`src/rtl/fetch_sequencer_pkg.sv`:
```
`default_nettype none
// ============================================================================
// Module      : fetch_sequencer_pkg
// Description : State encodings and widths shared by the fetch sequencer and
//               its debug/trace consumers.
// Revision    : 1.0 - initial release
// ============================================================================
package fetch_sequencer_pkg;

   localparam int STATE_W = 3;
   localparam int CNT_W   = 3;

   typedef logic [STATE_W-1:0] state_t;

   localparam state_t ST_IDLE     = 3'd0;
   localparam state_t ST_FETCH    = 3'd1;
   localparam state_t ST_WAIT_MEM = 3'd2;
   localparam state_t ST_ISSUE    = 3'd3;
   localparam state_t ST_EXEC     = 3'd4;

endpackage
`default_nettype wire

```
`src/rtl/fetch_sequencer_pc_unit.sv`:
```
`default_nettype none
// ============================================================================
// Module      : fetch_sequencer_pc_unit
// Description : Program counter with synchronous reset, branch load and
//               wrapping sequential increment.
// Revision    : 1.0 - initial release
// ============================================================================
module fetch_sequencer_pc_unit #(
   parameter int PC_WIDTH = 8,
   parameter int RESET_PC = 0,
   parameter int PC_STEP  = 1
) (
   input  logic                CLK,
   input  logic                RST_N,
   input  logic                load_i,
   input  logic                advance_i,
   input  logic [PC_WIDTH-1:0] target_i,
   output logic [PC_WIDTH-1:0] pc_o
);

   localparam logic [PC_WIDTH-1:0] c_RESET_PC = PC_WIDTH'(RESET_PC);
   localparam logic [PC_WIDTH-1:0] c_STEP     = PC_WIDTH'(PC_STEP);

   logic [PC_WIDTH-1:0] pc_q;
   logic [PC_WIDTH-1:0] pc_d;

   // Addition is at PC_WIDTH so the increment wraps naturally.
   always_comb begin
      pc_d = pc_q;
      if (load_i) begin
         pc_d = target_i;
      end else if (advance_i) begin
         pc_d = pc_q + c_STEP;
      end
   end

   always_ff @(posedge CLK) begin
      if (!RST_N) begin
         pc_q <= c_RESET_PC;
      end else begin
         pc_q <= pc_d;
      end
   end

   assign pc_o = pc_q;

endmodule
`default_nettype wire

```
`src/rtl/fetch_sequencer.sv`:
```
`default_nettype none
// ============================================================================
// Module      : fetch_sequencer
// Description : Fetch / wait-memory / issue / execute sequencer driving
//               program-memory reads and a valid/ready instruction handoff.
// Revision    : 1.0 - initial release
// ============================================================================
module fetch_sequencer
   import fetch_sequencer_pkg::*;
#(
   parameter int PC_WIDTH    = 8,
   parameter int INSTR_WIDTH = 32,
   parameter int MEM_LATENCY = 1,
   parameter int RESET_PC    = 0,
   parameter int PC_STEP     = 1
) (
   input  logic                   CLK,
   input  logic                   RST_N,
   input  logic                   run,
   output logic                   imem_req,
   output logic [PC_WIDTH-1:0]    imem_addr,
   input  logic [INSTR_WIDTH-1:0] imem_rdata,
   output logic                   instr_valid,
   output logic [INSTR_WIDTH-1:0] instr,
   output logic [PC_WIDTH-1:0]    instr_pc,
   input  logic                   instr_ready,
   input  logic                   exec_done,
   input  logic                   branch_taken,
   input  logic [PC_WIDTH-1:0]    branch_target,
   output logic [PC_WIDTH-1:0]    pc,
   output logic [STATE_W-1:0]     state
);

   localparam logic [CNT_W-1:0] c_LATENCY = CNT_W'(MEM_LATENCY);

   state_t                 state_q;
   state_t                 state_d;
   logic [CNT_W-1:0]       cnt_q;
   logic [CNT_W-1:0]       cnt_d;
   logic [INSTR_WIDTH-1:0] instr_q;
   logic [INSTR_WIDTH-1:0] instr_d;
   logic [PC_WIDTH-1:0]    instr_pc_q;
   logic [PC_WIDTH-1:0]    instr_pc_d;
   logic                   pc_load;
   logic                   pc_advance;
   logic                   capture;
   logic [PC_WIDTH-1:0]    pc_w;

   fetch_sequencer_pc_unit #(
      .PC_WIDTH (PC_WIDTH),
      .RESET_PC (RESET_PC),
      .PC_STEP  (PC_STEP)
   ) u_pc_unit (
      .CLK       (CLK),
      .RST_N     (RST_N),
      .load_i    (pc_load),
      .advance_i (pc_advance),
      .target_i  (branch_target),
      .pc_o      (pc_w)
   );

   always_ff @(posedge CLK) begin
      if (!RST_N) begin
         state_q <= ST_IDLE;
      end else begin
         state_q <= state_d;
      end
   end

   always_comb begin
      state_d = state_q;
      unique case (state_q)
         ST_IDLE:     if (run) state_d = ST_FETCH;
         ST_FETCH:    state_d = ST_WAIT_MEM;
         ST_WAIT_MEM: if (cnt_q == 3'd1) state_d = ST_ISSUE;
         ST_ISSUE:    if (instr_ready) state_d = ST_EXEC;
         ST_EXEC:     if (exec_done) state_d = run ? ST_FETCH : ST_IDLE;
         default:     state_d = ST_IDLE;
      endcase
   end

   always_comb begin
      imem_req    = (state_q == ST_FETCH);
      instr_valid = (state_q == ST_ISSUE);
      pc_load     = (state_q == ST_EXEC) && exec_done && branch_taken;
      pc_advance  = (state_q == ST_EXEC) && exec_done && !branch_taken;
      capture     = (state_q == ST_WAIT_MEM) && (cnt_q == 3'd1);
   end

   // Counter is loaded in FETCH so the last WAIT_MEM cycle sees a value of 1.
   always_comb begin
      cnt_d      = cnt_q;
      instr_d    = instr_q;
      instr_pc_d = instr_pc_q;
      if (state_q == ST_FETCH) begin
         cnt_d = c_LATENCY;
      end else if (state_q == ST_WAIT_MEM) begin
         cnt_d = cnt_q - 3'd1;
      end
      if (capture) begin
         instr_d    = imem_rdata;
         instr_pc_d = pc_w;
      end
   end

   always_ff @(posedge CLK) begin
      if (!RST_N) begin
         cnt_q      <= '0;
         instr_q    <= '0;
         instr_pc_q <= '0;
      end else begin
         cnt_q      <= cnt_d;
         instr_q    <= instr_d;
         instr_pc_q <= instr_pc_d;
      end
   end

   assign imem_addr = pc_w;
   assign pc        = pc_w;
   assign instr     = instr_q;
   assign instr_pc  = instr_pc_q;
   assign state     = state_q;

endmodule
`default_nettype wire

```
`config.mk`:
```
export PLATFORM = ihp-sg13g2
export DESIGN_NAME = fetch_sequencer
export DESIGN_NICKNAME = d
export VERILOG_FILES = /design/src/rtl/fetch_sequencer_pkg.sv /design/src/rtl/fetch_sequencer_pc_unit.sv /design/src/rtl/fetch_sequencer.sv
export SDC_FILE = /design/constraint.sdc
export NUM_CORES = 1
export LEC_CHECK = 0
export BUFFER_PORTS_ARGS = -buffer_cell sg13g2_buf_2
export CAP_MARGIN = 20
export CORE_MARGIN = 20
export CORE_UTILIZATION = 45
export CTS_BUF_LIST = sg13g2_buf_16
export DETAILED_ROUTE_END_ITERATION = 7
export PLACE_DENSITY_LB_ADDON = 0.12
export SETUP_SLACK_MARGIN = 0.4
export SYNTH_ARGS = -nofsm -noshare
export SYNTH_HDL_FRONTEND = slang
export SYNTH_SLANG_ARGS = --single-unit
```
`constraint.sdc`:
```
create_clock -name CLK -period 2.3 [get_ports CLK]
set_input_delay 0.115 -clock CLK [delete_from_list [all_inputs] [get_ports CLK]]
set_output_delay 0.115 -clock CLK [all_outputs]
set_load 0.1 [all_outputs]
```
`ihp-sg13g2_excerpts/config.mk`:
```
# From ihp-sg13g2/config.mk (excerpt)
# The design's config.mk overrides what is set with ?=.
export DONT_USE_CELLS += \
sg13g2_lgcp_1 \
sg13g2_sighold \
sg13g2_slgcp_1 \
sg13g2_dfrbp_2
export MIN_ROUTING_LAYER    ?= Metal2
export MAX_ROUTING_LAYER    ?= Metal5
```
`ihp-sg13g2_excerpts/tech.lef`:
```
# From ihp-sg13g2/lef/sg13g2_tech.lef (excerpt)
LAYER Metal2
  TYPE ROUTING ;
  DIRECTION VERTICAL ;
  PITCH 0.48 ;
  WIDTH 0.20 ;
END Metal2
LAYER Metal3
  TYPE ROUTING ;
  DIRECTION HORIZONTAL ;
  PITCH 0.42 ;
  WIDTH 0.20 ;
END Metal3
LAYER Metal4
  TYPE ROUTING ;
  DIRECTION VERTICAL ;
  PITCH 0.48 ;
  WIDTH 0.20 ;
END Metal4
LAYER Metal5
  TYPE ROUTING ;
  DIRECTION HORIZONTAL ;
  PITCH 0.42 ;
  WIDTH 0.20 ;
END Metal5
# From ihp-sg13g2/lef/sg13g2_stdcell.lef (excerpt)
SITE CoreSite
  CLASS CORE ;
  SIZE 0.48 BY 3.78 ;
END CoreSite
```
`ihp-sg13g2_excerpts/setRC.tcl`:
```
# From ihp-sg13g2/setRC.tcl (excerpt)
# kohm/um and pF/um, for estimates until the routed wires are extracted.
set_layer_rc -layer Metal2 -resistance 2.53519E-03 -capacitance 1.69121E-04
set_layer_rc -layer Metal3 -resistance 1.54329E-03 -capacitance 1.82832E-04
set_layer_rc -layer Metal4 -resistance 6.31424E-04 -capacitance 1.66454E-04
set_layer_rc -layer Metal5 -resistance 6.84051E-04 -capacitance 8.57431E-05
set_wire_rc -signal -resistance 2.07259E-03 -capacitance 1.73072E-04
set_wire_rc -clock -resistance 2.48603E-03 -capacitance 1.44812E-04
```
`ihp-sg13g2_excerpts/cells.lib`:
```
/* An excerpt, not the whole library; the values are those that the flow read. It holds, for a
   selection of cell families, the type with the most total area after synthesis of the first run.
   It also covers part of the worst setup path after layout of the first run. Delay tables are given
   for some arcs of that path. Other cells, attributes and tables are omitted. */
/* ihp-sg13g2/lib/sg13g2_stdcell_typ_1p20V_25C.lib */
library (sg13g2_stdcell_typ_1p20V_25C) {
  delay_model : table_lookup;
  capacitive_load_unit (1,pf);
  leakage_power_unit : "1pW";
  time_unit : "1ns";
  voltage_unit : "1V";
  nom_temperature : 25;
  nom_voltage : 1.2;
  operating_conditions (sg13g2_stdcell_typ_1p20V_25C) {
    process : 1;
    temperature : 25;
    voltage : 1.2;
  }
  lu_table_template (TIMING_DELAY_7x7ds1) {
    variable_1 : input_net_transition;
    variable_2 : total_output_net_capacitance;
  }
  cell (sg13g2_and2_1) {
    area : 9.072;
    cell_leakage_power : 137.61;
    pin (X) {
      direction : "output";
      function : "(A*B)";
      timing () {
        related_pin : "B";
        timing_sense : positive_unate;
        timing_type : combinational;
        cell_rise (TIMING_DELAY_7x7ds1) {
          index_1 ("0.0186, 0.0966, 0.174, 0.3294, 0.6408, 1.263, 2.5074");
          index_2 ("0.001, 0.0234, 0.039, 0.0648, 0.108, 0.18, 0.3");
          values ( \
            "0.0708644, 0.139707, 0.183297, 0.254913, 0.374553, 0.573992, 0.906072", \
            "0.101782, 0.171414, 0.21506, 0.286705, 0.406499, 0.60576, 0.938076", \
            "0.12286, 0.19369, 0.237393, 0.309169, 0.428788, 0.628273, 0.960245", \
            "0.153264, 0.226618, 0.270243, 0.341977, 0.461873, 0.661303, 0.993491", \
            "0.194895, 0.275986, 0.319144, 0.390797, 0.510158, 0.709518, 1.04161", \
            "0.249501, 0.343695, 0.388548, 0.460117, 0.57928, 0.778562, 1.11102", \
            "0.321032, 0.436225, 0.485923, 0.559083, 0.679413, 0.879465, 1.2122" \
          );
        }
      }
    }
    pin (A) {
      direction : "input";
      capacitance : 0.00254256;
    }
    pin (B) {
      direction : "input";
      capacitance : 0.00253612;
    }
  }
  cell (sg13g2_dfrbpq_1) {
    area : 48.9888;
    cell_leakage_power : 510.516;
    pin (Q) {
      direction : "output";
      function : "IQ";
      timing () {
        related_pin : "CLK";
        timing_sense : non_unate;
        timing_type : rising_edge;
        cell_fall (TIMING_DELAY_7x7ds1) {
          index_1 ("0.0186, 0.0966, 0.174, 0.3294, 0.6408, 1.263, 2.5074");
          index_2 ("0.001, 0.0234, 0.039, 0.0648, 0.108, 0.18, 0.3");
          values ( \
            "0.154285, 0.209118, 0.243731, 0.300859, 0.396453, 0.555453, 0.820278", \
            "0.191894, 0.246853, 0.281603, 0.338701, 0.434144, 0.593605, 0.857955", \
            "0.217177, 0.272107, 0.306819, 0.363899, 0.459339, 0.618299, 0.883161", \
            "0.253708, 0.308658, 0.343414, 0.400468, 0.495945, 0.654813, 0.919667", \
            "0.304544, 0.359502, 0.394272, 0.451322, 0.546755, 0.705678, 0.97054", \
            "0.373717, 0.428682, 0.463415, 0.520528, 0.615938, 0.774976, 1.03977", \
            "0.460282, 0.51517, 0.549932, 0.607023, 0.702482, 0.861511, 1.12629" \
          );
        }
      }
    }
    pin (CLK) {
      direction : "input";
      capacitance : 0.00276968;
    }
    pin (D) {
      direction : "input";
      capacitance : 0.00141962;
    }
    pin (RESET_B) {
      direction : "input";
      capacitance : 0.00508666;
    }
    ff (IQ,IQN) {
      clear : "RESET_B'";
      clocked_on : "CLK";
      next_state : "D";
    }
  }
  cell (sg13g2_mux2_1) {
    area : 18.144;
    cell_leakage_power : 246.339;
    pin (X) {
      direction : "output";
      function : "(!S*A0)+(S*A1)";
    }
    pin (A0) {
      direction : "input";
      capacitance : 0.00278055;
    }
    pin (A1) {
      direction : "input";
      capacitance : 0.00288461;
    }
    pin (S) {
      direction : "input";
      capacitance : 0.00505031;
    }
  }
  cell (sg13g2_or4_1) {
    area : 14.5152;
    pin (X) {
      direction : "output";
      function : "(A+B+C+D)";
      timing () {
        related_pin : "C";
        timing_sense : positive_unate;
        timing_type : combinational;
        cell_fall (TIMING_DELAY_7x7ds1) {
          index_1 ("0.0186, 0.0966, 0.174, 0.3294, 0.6408, 1.263, 2.5074");
          index_2 ("0.001, 0.0234, 0.039, 0.0648, 0.108, 0.18, 0.3");
          values ( \
            "0.166238, 0.252877, 0.294672, 0.356589, 0.454799, 0.615515, 0.882243", \
            "0.191865, 0.279143, 0.320768, 0.382448, 0.481033, 0.642073, 0.908289", \
            "0.213231, 0.301363, 0.343039, 0.405562, 0.50387, 0.664672, 0.931329", \
            "0.247228, 0.338341, 0.380683, 0.443769, 0.542969, 0.704174, 0.971078", \
            "0.297217, 0.393971, 0.437515, 0.501449, 0.600507, 0.762731, 1.03029", \
            "0.365647, 0.474943, 0.520786, 0.586176, 0.686071, 0.84759, 1.11574", \
            "0.463388, 0.592386, 0.643482, 0.712625, 0.816076, 0.978397, 1.24595" \
          );
        }
      }
    }
    pin (A) {
      direction : "input";
      capacitance : 0.00258785;
    }
    pin (B) {
      direction : "input";
      capacitance : 0.00249715;
    }
    pin (C) {
      direction : "input";
      capacitance : 0.00246439;
    }
    pin (D) {
      direction : "input";
      capacitance : 0.00238229;
    }
  }
}
```
Cells and area after synthesis of the first run, for the excerpt's cell types.
Cells by type: dfrbpq_1 (number 54, area of all instances 2645.4 um^2); mux2_1 (number 40, area of all instances 725.8 um^2); and2_1 (number 45, area of all instances 408.2 um^2); or4_1 (number 2, area of all instances 29.0 um^2); other types (23) (number 114, area of all instances 1193.7 um^2); all cells (number 255, area of all instances 5002.1 um^2).

Worst setup path after layout of the first run, arc by arc. Loads are pin plus wire capacitance. Wire resistance can move a delay away from a plain table lookup.

Kind: flip-flop to flip-flop. Launch clock arrival: 0.1577 ns.

Arcs: dfrbpq_1 (arc CLK to Q, edges rise to fall, wire delay to the input 0.0000 ns, slew at the input 0.0232 ns, fanout 7, load capacitance 0.0264 pF, cell delay 0.2178 ns, arrival at the output 0.3755 ns); or2_1 (arc B to X, edges fall to fall, wire delay to the input 0.0003 ns, slew at the input 0.0866 ns, fanout 2, load capacitance 0.0079 pF, cell delay 0.1340 ns, arrival at the output 0.5098 ns); or4_1 (arc C to X, edges fall to fall, wire delay to the input 0.0000 ns, slew at the input 0.0416 ns, fanout 4, load capacitance 0.0224 pF, cell delay 0.2562 ns, arrival at the output 0.7661 ns); buf_1 (arc A to X, edges fall to fall, wire delay to the input 0.0004 ns, slew at the input 0.1093 ns, fanout 8, load capacitance 0.0495 pF, cell delay 0.2035 ns, arrival at the output 0.9700 ns); buf_1 (arc A to X, edges fall to fall, wire delay to the input 0.0005 ns, slew at the input 0.1577 ns, fanout 8, load capacitance 0.0504 pF, cell delay 0.2188 ns, arrival at the output 1.1893 ns); mux2_1 (arc S to X, edges fall to rise, wire delay to the input 0.0009 ns, slew at the input 0.1608 ns, fanout 1, load capacitance 0.0045 pF, cell delay 0.1770 ns, arrival at the output 1.3671 ns); and2_1 (arc B to X, edges rise to rise, wire delay to the input 0.0000 ns, slew at the input 0.0378 ns, fanout 1, load capacitance 0.0023 pF, cell delay 0.0825 ns, arrival at the output 1.4496 ns).

Data arrival time: 1.4496 ns. Data required time: 2.3446 ns. Setup slack: 0.8950 ns.

==> results of run 1 <==
path summary, 6_finish.rpt:
path            start        end  slack (ns)  cells after the start
min reg2reg  state[2]   state[1]        0.32                      1
max reg2reg  state[0]  instr[20]        0.89                      6
min             RST_N   cnt_q[0]        0.14                      3
max          state[0]  instr[20]        0.89                      6
worst max-delay path: stages (launching register included):
cell,delay [ns]
dfrbpq_1,0.22
or2_1,0.13
or4_1,0.26
buf_1,0.20
buf_1,0.22
mux2_1,0.18
and2_1,0.08
per-stage QoR:
step	area [um^2]	utilization, %
2_1_floorplan	5390	-
3_3_place_gp	6130	57.1
3_5_place_dp	6130	57.1
4_1_cts	6540	61.0
5_1_grt	6540	61.0
6_report	6540	61.0
kinds of logic (layout without fill, tap and decap cells):
logic type | count (synthesis) | in the layout | share of synthesized area [%]
DFF | 54 | 54 | 52.9
xor gates and xnor gates | 1 | 1 | 0.290
and+or+nand+nor | 91 | 91 | 16.8
other | 1 | 54 | 0.145
muxes | 40 | 40 | 14.5
buffers and inverters | 35 | 149 | 8.92
AOI/OAI and AO/OA | 33 | 33 | 6.49
power breakdown:
| group | internal, mW | switching, mW |
|---|---|---|
| registers | 1.32 | 0.0166 |
| logic | 0.0975 | 0.184 |
| clock network | 0.571 | 0.263 |
| total | 1.99 | 0.463 |
metal layers:
layer	track usage [%]	wire, um	up-vias
Metal1	-	-	1188
Metal2	17.4	5510	889
Metal3	10.2	4520	28
Metal4	0	102	0
Metal5	0	0	-
area by class of cell:
class	instances	share of cell area [%]
sequential	54	40.4
multi-input combinational	165	29.2
timing repair buffer	129	17.2
clock buffer	9	6.24
tie	54	5.99
inverter	9	0.749
clock inverter	2	0.166
sequential cells by signal, indices dropped and copies added (netlist names):
| signal | flops |
|---|---|
| instr_pc | 8 |
| u_pc_unit.pc_o | 8 |
| instr | 32 |
| cnt_q | 3 |
| state | 3 |
cell usage in the layout (no fill, tap or decap), types with 3 or more instances in the layout:
master	count
a21oi_1	12
a22oi_1	4
and2_1	45
buf_1	23
buf_16	9
buf_2	106
dfrbpq_1	54
inv_1	11
mux2_1	40
nand2_1	4
nand2b_1	3
nand3_1	5
nor2_1	10
nor3_1	6
nor4_1	6
o21ai_1	13
tiehi	54
==> impl.org, run 1 <==
** Yosys
- In the synthesized netlist, the cells that appear most often are dfrbpq_1, and2_1, mux2_1.
- Sorting the synthesized cells by area gives the leading types as dfrbpq_1, mux2_1, and2_1.
- The netlist uses 27 different library cells.
- The most common cell in the synthesized netlist is dfrbpq_1.
- The synthesized design contains 54 register bits.
- Warnings, synthesis :: 1
- Area fraction of the dominant cell type after synthesis :: 52.9%
- Synthesized area per cell :: 19.6 um^2
- Leading area contributor after synthesis :: dfrbpq_1
- Synth Instances :: 255
- Most used flip-flop cell after synthesis :: dfrbpq_1
- Post-synthesis instance area :: 0.00500 mm^2
- Of the synthesized area, sequential elements account for 52.9%.

** Floorplanning
- The floorplan has 27 rows.
- Once the floorplan was initialized, standard cells occupied 46.6% of the core.
- DIE HEIGHT :: 145 um
- 107 I/O pins were placed.
- The design received a total of 0 well taps at floorplan.
- DIE AREA :: 0.0212 mm^2
- In this run the horizontal extent of the chip is 145 um.
- The floorplan step defined a core boundary enclosing 0.0107 mm^2.

** Placed design
- Detailed placement finished with a half-perimeter wire length of 8210 um.
- Number of port buffers :: 106
- Placed Cells :: 411
- Before CTS, the worst setup slack after placement is 0.885 ns.
- Weighted congestion at the end of routability-driven global placement :: 0.531

** Global routing
- The via count of the first global-routing pass is 2,331.
- Antenna violations before repair :: 0
- The first global-routing pass estimated 15,900 um of wire.
- Global routing finished with a remaining overflow of 0.
- Global routing used 6.67% of the available tracks across all layers.
- Entering global routing, the biggest net connects 9 pins.

** STA
- The clock period could shrink to 1.41 ns.
- Setup violations remaining at the end of the flow were counted as 0.
- Clock skew on the completed layout was measured at 0.00209 ns.
- Max-fanout violation count :: 0
- Highest achievable clock rate :: 712 MHz
- At the pin with the least slew margin, the transition time is 0.230 ns.
- In this run the tightest slew margin relative to its limit is 90.8%.
- After routing, the total negative slack on setup checks comes to 0 ns.
- Final Hold Viols :: 0
- Setup repair after global routing missed its margin :: no
- Slew Limit Fails :: 0
- Hold slack final :: 0.142 ns
- Final period util :: 61.1%
- Final worst-path setup slack :: 0.895 ns

** Cells and area
- Register area :: 0.00265 mm^2
- Filler cell count :: 580
- Share of final-layout standard cells stronger than drive strength 1 :: 27.5%
- After the last flow step, the layout net total stands at 468.
- The finished layout holds 422 standard cells, fillers aside.
- Synthesis-to-layout area growth :: 30.8%
- In the final layout, the multi-input gates occupy 0.00191 mm^2.
- 0 antenna diodes ended up in the layout.

** Detailed routing
- After detailed routing, the total wire length is 10,100 um.
- The count of nets left with antenna violations once routing finished came out at 0.
- The pre-antenna-repair detailed-routing pass consisted of 4 iterations.
- The routed layout has 2,105 vias.
- Average wire length per cell after detail routing :: 24.0 um
- Dividing the detail-routed via count by the number of cells gives 4.99.
- Number of design rule violations left after detail routing :: 0
- DRC violation total after the first TritonRoute iteration :: 90

** Setup path
- The worst setup path is launched from a register.
- At the worst endpoint, the required time is 2.34 ns.
- At the worst endpoint, the arrival time is 1.45 ns.
- Kind of end point of the critical path :: register
- Setup CP Type :: register to register
- CP Max Fanout :: 8

** Clock tree
- Clock buffers created by TritonCTS :: 9
- Number of sinks driven by the clock tree :: 54
- The clock passes through at most 2 buffers.
- The number of gates resized after CTS was 0.
- The number of setup buffers added after CTS is 0.
- Clock latency of the later-clocked register in the worst-skew pair :: 0.16 ns
- In this run the number of H-tree levels came out at 3.
- Clock edge transition at the registers on the reported setup and hold paths :: 0.02 ns
- Clock tree from TritonCTS :: built
- Number of buffers inserted for hold repair after clock tree synthesis :: 0
- The root buffer cell chosen for the clock tree is buf_16.

** Pwr
- For this design the static power due to leakage is 300 nW.
- Across the VDD grid, the largest voltage drop is 3.85 mV.
- Ratio of total power to cell area :: 374 mW/mm^2
- Overall power of the completed layout :: 2.45 mW

** Run status
- Outcome :: completed

** Min path
- Min-delay worst type :: input pin to register

** Run
- Max Cap Violations :: 0
No activity file was read; power rests on OpenSTA's default activity.
==> inputs of run 2 (changes only) <==
==> constraint.sdc (replaced) <==
create_clock -name CLK -period 1.22 [get_ports CLK]
set_input_delay 0.061 -clock CLK [delete_from_list [all_inputs] [get_ports CLK]]
set_output_delay 0.061 -clock CLK [all_outputs]
set_load 0.1 [all_outputs]
==> run 2 against run 1 <==
  * Global-route usage about the same
  * Sequential power grew 89%
  * Setup slack lost 0.76 ns
  * Wire length grew 6.0%
  * Fmax up 30%
  * Cell count grew 7.1%
  * Sequential share of layout area fell by 3.7 points
  * Utilization increased by 6.7 points
  * Worst hold slack got worse by 0.042 ns
  * Critical endpoint is now instr[0]
  * Largest cell class unchanged
  * Highest routed layer unchanged
==> impl.org, run 2 (synthesis results as in run 1) <==
** Detailed routing
- DRC violation total after the first TritonRoute iteration :: 103 (+14%)
- The number of vias in the routed layout was 2,218 (+5.4%).
- The routed wire length per instance came to 23.8 um (-1.0%).
- Number of design rule violations left after detail routing :: 0 (unchanged)
- Number of nets still failing antenna checks after routing :: 0 (unchanged)
- The number of iterations in the first detailed-routing pass came to 4 (unchanged).
- Final WL :: 10,700 um (+6.0%)
- The post-detailed-route via-to-cell ratio is 4.91 (-1.6%).

** Cells and area
- Leaving out fill and tap cells, the most frequent cell in the layout is buf_2.
- Leading cell types in the layout, fill and taps excluded :: buf_2, tiehi, and2_1, dfrbpq_1, mux2_1
- Nets :: 493 (+5.3%)
- Synthesis-to-layout area growth :: 45.3%
- The number of antenna diodes is 0 (unchanged).
- The design area is 0.00727 mm^2 (+11%).
- The fraction of final layout cells sized beyond drive strength 1 came to 34.5% (+7.0 points).
- The core occupancy in the finished layout was 67.7% (+6.7 points).
- The number of standard cells in the final layout excluding fillers was 452 (+7.1%).
- The number of flip-flops in the largest register was 32 (unchanged).

** Floorplanning
- Number of core rows :: 27 (unchanged)
- The floorplan die area is 0.0212 mm^2 (unchanged).
- I/O pin count :: 107 (unchanged)
- DIE HEIGHT :: 145 um (unchanged)
- The effective utilization at floorplan was 46.6% (unchanged).
- Die Width :: 145 um (unchanged)
- The placeable core region came to 0.0107 mm^2 (unchanged).
- Number of tap instances :: 0 (unchanged)

** Min path
- Origin of the worst min-delay path :: RST_N
- The tightest min-delay check is of the input pin to register type.

** Pwr
- Net switching power of the design :: 0.944 mW (+100%)
- Relative contribution of the clock network to total power :: 33.4% (-0.7 points)
- The static leakage power is 279 nW (-7.1%).
- Worst IR Drop VDD :: 7.35 mV (+91%)
- Ratio of total power to cell area :: 665 mW/mm^2 (+78%)
- Power share of the sequential group :: 52.1% (-2.4 points)
- Switching power as a share of total power :: 19.5% (+0.63 points)
- Cell-internal power :: 3.89 mW (+96%)
- The fraction of power consumed by combinational cells came to 14.6% (+3.1 points).

** STA
- The clock skew came to 0.00275 ns (+0.000665 ns).
- The setup-violating endpoint count in the final report is 0 (unchanged).
- Max-fanout violation count :: 0 (unchanged)
- The number of hold violations in the final report came to 0 (unchanged).
- Highest achievable clock rate :: 923 MHz (+30%)
- The final period demand of the worst path is 1.08 ns (-0.322 ns).
- The actual slew at the worst max-slew pin was 0.227 ns (-0.00277 ns).
- The max-slew violation count is 0 (unchanged).
- Setup repair after global routing could not meet its margin everywhere.
- The worst-case headroom to the max-slew limit came to 90.9% (+0.11 points).
- Final period util :: 88.8% (+28 points)

** Clock tree
- Clock tree from TritonCTS :: built
- Number of buffers inserted for hold repair after clock tree synthesis :: 0 (unchanged)
- H-tree levels :: 3 (unchanged)
- The source-to-sink clock delay at the later pin of the worst-skew pair came to 0.16 ns (about the same).
- Clock buffers created by TritonCTS :: 9 (unchanged)
- The maximum clock path buffer count is 2 (unchanged).
- The cell sitting at the root of the clock tree is a buf_16.
- The number of clock sinks came to 54 (unchanged).
- Clock edge transition at the registers on the reported setup and hold paths :: 0.03 ns (about the same)

** Setup path
- Critical path startpoint category :: register
- Setup CP Type :: register to register
- CP required :: 1.26 ns (-1.08 ns)
- Launching point of the worst reg2reg path :: state[2]
- The critical path starts at state[2].
- The worst path arrival time was 1.13 ns (-0.32 ns).
- The worst setup path is captured at a register.
- The largest fanout on the critical path is 8 (unchanged).

** Global routing
- The Metal3 track utilization from global routing came to 10.2% (+0.049 points).
- Antenna violations before repair :: 0 (unchanged)
- The via count of the first global-routing pass is 2,346 (+0.64%).
- Overall fraction of global-route tracks in use :: 6.63% (-0.038 points)
- Total congestion overflow after global routing :: 0 (unchanged)
- In this run the most used layer during global routing was Metal2.
- Pin count of the biggest net entering global routing :: 9 (unchanged)
- The global-route wire length before repair is 15,800 um (-0.55%).
- Global-route track usage on Metal2 :: 17.1% (-0.24 points)
- Metal4 track demand over resource in global routing :: 0% (unchanged)

** Placed design
- Half-perimeter wire length of the detailed placement result :: 8030 um (-2.1%)
- Weighted congestion at the end of routability-driven global placement :: 0.531 (unchanged)
- The total instance count after detailed placement is 414 (+0.73%).
- The instance area at placement was 0.00621 mm^2 (+1.3%).
- Number of port buffers :: 106 (unchanged)

** Run
- The max-cap violation count came to 0 (unchanged).

** Run status
- Outcome :: completed
-- run 2: cell count changes in the layout (fill, tap and decap cells not counted), sizes merged --
cell / delta
inv: +5
buf: +25
-- run 2: critical path: stages, from the launching register on --
cell,delay (ns)
dfrbpq_2,0.19
or2_1,0.12
or4_1,0.20
buf_2,0.12
buf_4,0.11
mux2_1,0.14
and2_1,0.08
-- run 2: routing by layer --
layer   wire [um]  up-vias
Metal1          -     1243
Metal2       6110      956
Metal3       4540       19
Metal4         87        0
Metal5          0        -
-- run 2: final cells by class --
cell class	instances	area, um^2
Clock buffer	9	408
Clock inverter	7	38.1
Fill cell	502	3460
Inverter	9	68.9
Multi-Input combinational cell	165	1950
Sequential cell	54	2670
Tie cell	54	392
Timing Repair Buffer	154	1750
-- run 2: per-stage QoR --
stage / hold WS [ns] / setup TNS (ns) / total power, mW / setup WS (ns)
after floorplan: 0.194 / -0.323 / 3.00 / -0.0238
after global placement: 0.264 / 0 / 3.08 / 0.0981
after detailed placement: 0.272 / 0 / 3.09 / 0.0678
after CTS: 0.0958 / 0 / 4.73 / 0.139
after global routing: 0.102 / 0 / 4.97 / 0.0728
final: 0.101 / 0 / 4.83 / 0.137
-- run 2: path summary, 6_finish.rpt --
check	endpoint	slack [ns]	cells after the start
worst min-delay path	instr[28]	0.10	2
worst min register to register	state[1]	0.28	1
worst max register to register	instr[0]	0.14	6
worst max-delay path	instr[0]	0.14	6
-- run 2: power by group through the flow --
stage               clock network [mW]  logic [mW]  registers [mW]
floorplan                            0       0.313            2.69
global placement                     0       0.547            2.53
detailed placement                   0       0.550            2.54
CTS                               1.64       0.570            2.52
global route                      1.70       0.745            2.52
finish                            1.61       0.703            2.52
-- run 2: repair_timing --
action,4_1_cts,5_1_grt
gates resized for setup,20,44
setup endpoints to repair,60,65
pin swaps,4,16
setup buffers,7,15
endpoints found under the hold margin,0,0
